===== src/rtl/discrete_values_table_loader.sv =====
// discrete_values_table_loader: write-side front end of the discrete-value range table.
// Ports:
//   in_clk, in_reset_n         clock, asynchronous active-low reset
//   in_valid / out_ready       programming stream handshake
//   in_is_header               1 = header beat {variable index, value count, last flag}
//                              0 = range-pair beat {start, end}
//   in_clear_error             leaves the ERROR state
//   out_wr_*                   range-table write port, address {variable, value index}
//   out_count_*                per-variable value-count write port
//   out_done                   one-cycle pulse when the last variable completes
//   out_error, out_error_code  sticky error (1 bad count, 2 structure, 3 start>end)
module discrete_values_table_loader #(
    parameter int VAR_IDX_W = 4,
    parameter int VAL_IDX_W = 4,
    parameter int DATA_W    = 16
) (
    input  logic                         in_clk,
    input  logic                         in_reset_n,
    input  logic                         in_valid,
    output logic                         out_ready,
    input  logic                         in_is_header,
    input  logic [VAR_IDX_W-1:0]         in_variable_index,
    input  logic [VAL_IDX_W:0]           in_value_count,
    input  logic                         in_last_variable,
    input  logic [DATA_W-1:0]            in_start_value,
    input  logic [DATA_W-1:0]            in_end_value,
    input  logic                         in_clear_error,
    output logic                         out_wr_en,
    output logic [VAR_IDX_W+VAL_IDX_W-1:0] out_wr_address,
    output logic [DATA_W-1:0]            out_wr_start,
    output logic [DATA_W-1:0]            out_wr_end,
    output logic                         out_count_wr_en,
    output logic [VAR_IDX_W-1:0]         out_count_variable_index,
    output logic [VAL_IDX_W:0]           out_count_value,
    output logic                         out_done,
    output logic                         out_error,
    output logic [1:0]                   out_error_code
);
    typedef enum logic [1:0] {S_IDLE, S_DATA, S_ERROR} state_t;

    localparam logic [VAL_IDX_W:0] MAX_CNT = {1'b1, {VAL_IDX_W{1'b0}}};

    state_t                          r_state;
    state_t                          w_state_next;
    logic                            r_ready;
    logic [VAR_IDX_W-1:0]            r_var;
    logic [VAL_IDX_W:0]              r_count;
    logic                            r_last;
    logic [VAL_IDX_W:0]              r_val_cnt;
    logic                            r_wr_en;
    logic [VAR_IDX_W+VAL_IDX_W-1:0]  r_wr_address;
    logic [DATA_W-1:0]               r_wr_start;
    logic [DATA_W-1:0]               r_wr_end;
    logic                            r_count_wr_en;
    logic [VAR_IDX_W-1:0]            r_count_var;
    logic [VAL_IDX_W:0]              r_count_value;
    logic                            r_done;
    logic                            r_error;
    logic [1:0]                      r_error_code;

    logic                            w_fire;
    logic                            w_bad_count;
    logic                            w_bad_range;
    logic [VAL_IDX_W:0]              w_cnt_inc;
    logic                            w_hdr_ok;
    logic                            w_wr;
    logic                            w_cnt_wr;
    logic                            w_done;
    logic                            w_err_set;
    logic [1:0]                      w_err_code;

    assign w_fire      = in_valid && r_ready;
    assign w_bad_count = (in_value_count == '0) || (in_value_count > MAX_CNT);
    assign w_bad_range = $signed(in_start_value) > $signed(in_end_value);
    assign w_cnt_inc   = r_val_cnt + 1'b1;

    always_ff @(posedge in_clk or negedge in_reset_n) begin
        if (!in_reset_n) r_state <= S_IDLE;
        else             r_state <= w_state_next;
    end

    always_comb begin
        w_state_next = r_state;
        w_hdr_ok     = 1'b0;
        w_wr         = 1'b0;
        w_cnt_wr     = 1'b0;
        w_done       = 1'b0;
        w_err_set    = 1'b0;
        w_err_code   = 2'd0;
        case (r_state)
            S_IDLE: if (w_fire) begin
                if (!in_is_header || w_bad_count) begin
                    w_state_next = S_ERROR;
                    w_err_set    = 1'b1;
                    w_err_code   = in_is_header ? 2'd1 : 2'd2;
                end else begin
                    w_state_next = S_DATA;
                    w_hdr_ok     = 1'b1;
                end
            end
            S_DATA: if (w_fire) begin
                if (in_is_header || w_bad_range) begin
                    w_state_next = S_ERROR;
                    w_err_set    = 1'b1;
                    w_err_code   = in_is_header ? 2'd2 : 2'd3;
                end else begin
                    w_wr = 1'b1;
                    if (w_cnt_inc == r_count) begin
                        w_cnt_wr     = 1'b1;
                        w_done       = r_last;
                        w_state_next = S_IDLE;
                    end
                end
            end
            S_ERROR: if (in_clear_error) w_state_next = S_IDLE;
            default: w_state_next = S_IDLE;
        endcase
    end

    always_ff @(posedge in_clk or negedge in_reset_n) begin
        if (!in_reset_n) begin
            r_ready       <= 1'b0;
            r_var         <= '0;
            r_count       <= '0;
            r_last        <= 1'b0;
            r_val_cnt     <= '0;
            r_wr_en       <= 1'b0;
            r_wr_address  <= '0;
            r_wr_start    <= '0;
            r_wr_end      <= '0;
            r_count_wr_en <= 1'b0;
            r_count_var   <= '0;
            r_count_value <= '0;
            r_done        <= 1'b0;
            r_error       <= 1'b0;
            r_error_code  <= 2'd0;
        end else begin
            // Registered ready tracks the state being entered, so it drops on the error edge.
            r_ready       <= w_state_next != S_ERROR;
            r_wr_en       <= w_wr;
            r_count_wr_en <= w_cnt_wr;
            r_done        <= w_done;
            if (w_hdr_ok) begin
                r_var     <= in_variable_index;
                r_count   <= in_value_count;
                r_last    <= in_last_variable;
                r_val_cnt <= '0;
            end
            if (w_wr) begin
                r_wr_address <= {r_var, r_val_cnt[VAL_IDX_W-1:0]};
                r_wr_start   <= in_start_value;
                r_wr_end     <= in_end_value;
                r_val_cnt    <= w_cnt_inc;
            end
            if (w_cnt_wr) begin
                r_count_var   <= r_var;
                r_count_value <= r_count;
            end
            if (w_err_set) begin
                r_error      <= 1'b1;
                r_error_code <= w_err_code;
            end else if (r_state == S_ERROR && in_clear_error) begin
                r_error      <= 1'b0;
                r_error_code <= 2'd0;
            end
        end
    end

    assign out_ready                = r_ready;
    assign out_wr_en                = r_wr_en;
    assign out_wr_address           = r_wr_address;
    assign out_wr_start             = r_wr_start;
    assign out_wr_end               = r_wr_end;
    assign out_count_wr_en          = r_count_wr_en;
    assign out_count_variable_index = r_count_var;
    assign out_count_value          = r_count_value;
    assign out_done                 = r_done;
    assign out_error                = r_error;
    assign out_error_code           = r_error_code;
endmodule

===== config.mk =====
export PLATFORM = ihp-sg13g2
export DESIGN_NAME = discrete_values_table_loader
export DESIGN_NICKNAME = d
export VERILOG_FILES = /design/src/rtl/discrete_values_table_loader.sv
export SDC_FILE = /design/constraint.sdc
export NUM_CORES = 1
export LEC_CHECK = 0
export BUFFER_PORTS_ARGS = -buffer_cell sg13g2_buf_2
export CAP_MARGIN = 5
export CORE_MARGIN = 17
export CORE_UTILIZATION = 57
export DETAILED_ROUTE_END_ITERATION = 12
export GPL_ROUTABILITY_DRIVEN = 0
export PLACE_DENSITY_LB_ADDON = 0.1
export SLEW_MARGIN = 25
export SYNTH_ARGS = -nofsm -noshare
export SYNTH_HDL_FRONTEND = slang
export SYNTH_SLANG_ARGS = --single-unit

===== constraint.sdc =====
create_clock -name in_clk -period 4.17 [get_ports in_clk]
set_clock_uncertainty 0.2 [all_clocks]
set_input_delay 0.417 -clock in_clk [delete_from_list [all_inputs] [get_ports in_clk]]
set_output_delay 0.417 -clock in_clk [all_outputs]
set_load 0.01 [all_outputs]

# == Word level (Yosys, flattened, before mapping) ==
# Index checks and enable logic that the tools add are counted.
# classes
eq_ne,4
muxes,39
n_addsub,1
order_cmp,2
n_reduce_logical,10
# op_table
operator,count
$mux W2,13
$mux W1,21
$gt A16 B16 Y1,1
$mux W5,2
$pmux W2 S3,1
$add A5 B1 Y5 const B,1
$eq A5 B5 Y1,1
$gt A5 B5 Y1 const B,1
$logic_not A5 Y1,1
$pmux W2 S2,1
$reduce_bool A2 Y1,2
$logic_or A1 B1 Y1,3
$eq A2 B1 Y1 const B,1
$eq A2 B2 Y1 const B,1
$logic_and A1 B1 Y1,2
$logic_not A2 Y1,1
$ne A2 B2 Y1 const B,1
$pmux W1 S2,1
$logic_not A1 Y1,1
# word_totals
regBits,73
word_cells,72

# == Longest topological paths before layout ==
# logic_depth
word_depth,8
depth_mapped,10
mapped_depth_nobuf,8

# == Least setup slack after synthesis ==
# OpenSTA, ideal clock, no wires.
# synth_path
path_kind,input port to flip-flop
from,input port in_end_value[13]
to,register r_count_value[2] (netlist: out_count_value[2])
setup_ps,122
path_slack_ps,2189
required_ps,3848
arrival_time_ps,1659
path_stages,9
path_cell_list,xor2_1 > nor4_2 > nand4_1 > nor2b_1 > a221oi_1 > a21oi_1 > nand2_1 > buf_2 > mux2_1
# synth_between
elab_chain_len,5
# synth_lines
item,line_no,text
from (decl),26,"input logic [DATA_W-1:0] in_end_value,"
$gt A16 B16 Y1,74,assign w_bad_range = $signed(in_start_value) > $signed(in_end_value);
$logic_or A1 B1 Y1,102,if (in_is_header || w_bad_range) begin
$mux W1,102,
$mux W1,101,S_DATA: if (w_fire) begin
$mux W1,90,case (r_state)
to (signal assigned),157,r_count_value <= r_count;
to (decl),56,logic [VAL_IDX_W:0] r_count_value;
# Every way passes these cells.
# A chain may end at the register's enable or synchronous reset.

# == Worst setup path after layout ==
# layout_path
from,input port in_end_value[13]
to,register r_wr_end[5] (netlist: out_wr_end[5])
# layout_between
elab_chain_len,5
# layout_lines
item,line_no,text
$gt A16 B16 Y1,74,
$logic_or A1 B1 Y1,102,
$mux W1,102,
$mux W1,101,
$mux W1,90,
to (signal assigned),152,r_wr_end <= in_end_value;
to (decl),53,logic [DATA_W-1:0] r_wr_end;
# Every way passes these cells.

==> impl_metrics.ini <==
[routing]
ant_nets = 0
via_count = 2464
wl_per_cell_um = 27.21
drcViolationCount = 0
drt-total-wl_mm = 11.57
drt-pass1-iter-count = 4
dr.first_iter.drc_count = 137
vias_per_cell = 5.798

[setup_path]
cp.arrival_ns = 2.31
timing.rr.start = out_ready$_DFF_PN0_
rrSetupSlack_ns = 2.21
timing.rr.end = out_wr_end[5]$_DFFE_PN0P_
end_kind = flip-flop
crit_path_start_kind = input pin
reg2reg_depth = 8
cp_max_fo = 8
crit_required_ns = 4.18
criticalPathCategory = in2reg

[cells_and_area]
post-route-cell-area_mm2 = 0.007553
area_growth_pct = 23.31
seqCellArea_mm2 = 0.003576
multi_input_area_mm2 = 0.002368
fin_util_pct = 74.47
fin_nets = 467
antennaDiodeCount = 0
fin_cells = 425
drive_gt1_share_pct = 28.71
nFillCells = 438

[floorplanning]
coreArea_mm2 = 0.01014
pin_count = 103
die-area_mm2 = 0.01895
num_rows = 26
start_util_pct = 60.39
n_tap_cell = 0
die_w_um = 137.7
die_y_um = 137.7

[sta]
setup_violations = 0
relSlewSlack_pct = 87.53
drv_slew = 0
hold_viol_final = 0
finalCritPeriodShare_pct = 55.03
worst_pin_slew_ns = 0.3126
finalSetupTns_ns = 0
rsz0062_at_grt = false
period_minus_slack_ns = 2.295
drv_fanout = 1
fmax_ghz = 0.4358

[global_routing]
antenna_found_initial = 0
track_usage_pct = 8.604
grt_first_pass_wirelength_mm = 18.31
grt_pass1_vias = 2673
grt_overflow = 0
grt_max_degree = 17

[clock_tree]
cts_tree = built
postCtsSetupRepairBufs = 0
hold_buffers = 0
clock_sinks = 73
clock_path_buffers = 2
cts.repair.resized = 0
clock_latency_ns = 0.33
cts-buffers-inserted = 17
clk_pin_slew_ns = 0.03
cts-root-buf = buf_4
h-tree-depth = 4

[power_and_ir_drop]
powerDensity_mw_per_mm2 = 325.5
power_mw = 2.459
peakVddDrop_mv = 3.235
p_leak_nw = 213.4

[min_path]
hp-start = r_last$_DFFE_PN0P_
hold_end = out_done$_DFF_PN0_
hp-class = reg2reg
worstHoldPathCells = 1

[outcome]
violations = max-fanout violations
status = finished, violations left

[synthesis]
synth.net_count = 333
ys_warn_count = 1
synth.cell_area_mm2 = 0.006125
synth_cell_types = 28
yosysSeqAreaShare_pct = 58.38
ys_ff_latch = 73
syn_avg_cell_area_um2 = 21.42
syn_inst = 286
ys.flop_type = dfrbpq_1

[flow_run]
drv_cap = 0

[placed_design]
placed_cells = 401
port_buffers = 102
placed_area_mm2 = 0.007123
dp_hpwl_mm = 9.176
## synthesized netlist by cell type, types with 6 or more instances
cell,instances,area share (%)
dfrbpq_1,73,58
xor2_1,9,2.1
a21oi_1,8,1.2
a22oi_1,6,1.1
inv_1,20,1.8
mux2_1,61,18
nor2_1,15,1.8
nor3_1,7,1.0
nand3b_1,6,1.2
nand2_1,16,1.9
nand3_1,6,0.89
nor2b_1,13,1.9
o21ai_1,9,1.3
## cell type report
cell class	count	share of cell area [%]
Clock inverter	7	0.5044
Inverter	20	1.441
Sequential cell	73	47.35
Timing Repair Buffer	122	14.17
Multi-Input combinational cell	186	31.35
Clock buffer	17	5.189
## metrics by stage
| stage | setup slack (ns) | hold WS (ns) |
|---|---|---|
| detailed placement | 1.566 | 0.07241 |
| finish | 1.875 | 0.07784 |
| global placement | 1.678 | 0.06572 |
| floorplan | 2.189 | 0.05189 |
| global route | 1.697 | 0.05673 |
| CTS | 1.913 | 0.07226 |
## flip-flops by register name (all words and copies together) (netlist names), 2 cells and up
name / count
out_wr_start: 16
out_count_value: 5
r_var: 4
out_error_code: 2
out_wr_end: 16
out_wr_address: 8
r_state: 2
r_val_cnt: 5
r_count: 5
out_count_variable_index: 4
## per-layer routing
layer	wire length, um	global-route usage (%)	up-vias	part of all wire (%)
Metal4	143	0	0	1.2
Metal2	6428	22.60	1114	56
Metal3	4995	13.04	27	43
Metal5	0	0	-	0
Metal1	-	-	1323	-
## power breakdown
group / switching, mW / total [mW] / internal, mW
logic: 0.227 / 0.521 / 0.294
registers: 0.117 / 1.46 / 1.34
clock network: 0.188 / 0.482 / 0.294
## worst max path at each step
| stage | from | to | slack, ns | cells after the start |
|---|---|---|---|---|
| 2_1_floorplan | in_end_value[13] | out_count_value[2]$_DFFE_PN0P_ | 2.19 | 9 |
| 3_3_place_gp | in_end_value[13] | out_wr_start[5]$_DFFE_PN0P_ | 1.68 | 11 |
| 3_5_place_dp | in_end_value[13] | out_wr_start[4]$_DFFE_PN0P_ | 1.57 | 11 |
| 4_1_cts | in_end_value[13] | out_wr_start[4]$_DFFE_PN0P_ | 1.91 | 11 |
| 5_1_grt | in_end_value[13] | out_wr_start[7]$_DFFE_PN0P_ | 1.70 | 11 |
| 6_report | in_end_value[13] | out_wr_end[5]$_DFFE_PN0P_ | 1.88 | 11 |
## kinds of logic (layout without fill, tap and decap cells)
family                 count (synthesis)  count (layout)  synth area share [%]
AO/OA/AOI/OAI                         29              29                 4.973
XOR/XNOR                              14              14                 3.318
buffers and inverters                 27             166                 2.962
flip-flops                            73              73                 58.38
multiplexers                          61              61                 18.07
AND/OR/NAND/NOR                       82              82                 12.29
## layout by cell type (no fill, tap or decap), drive strengths merged
master	synthesis	routed
mux2	61	61
o21ai	9	9
nor2b	13	13
nand3	6	6
nor3	7	7
nor2	15	15
and3	1	1
xor2	9	9
buf	7	139
nand2	16	16
a22oi	6	6
and2	4	4
nand4	2	2
xnor2	5	5
nand2b	5	5
or2	1	1
nor4	4	4
a21o	1	1
or3	2	2
inv	20	27
dfrbpq	73	73
a21oi	9	9
nand3b	6	6
a221oi	4	4
## critical path, stage by stage
cell      delay [ns]
buf_2           0.07
xor2_1          0.11
nor4_2          0.19
nand4_1         0.17
nor4_1          0.19
a221oi_1        0.13
a21oi_2         0.19
buf_1           0.20
buf_1           0.18
buf_1           0.24
mux2_1          0.21
No activity file was read; power rests on OpenSTA's default activity.
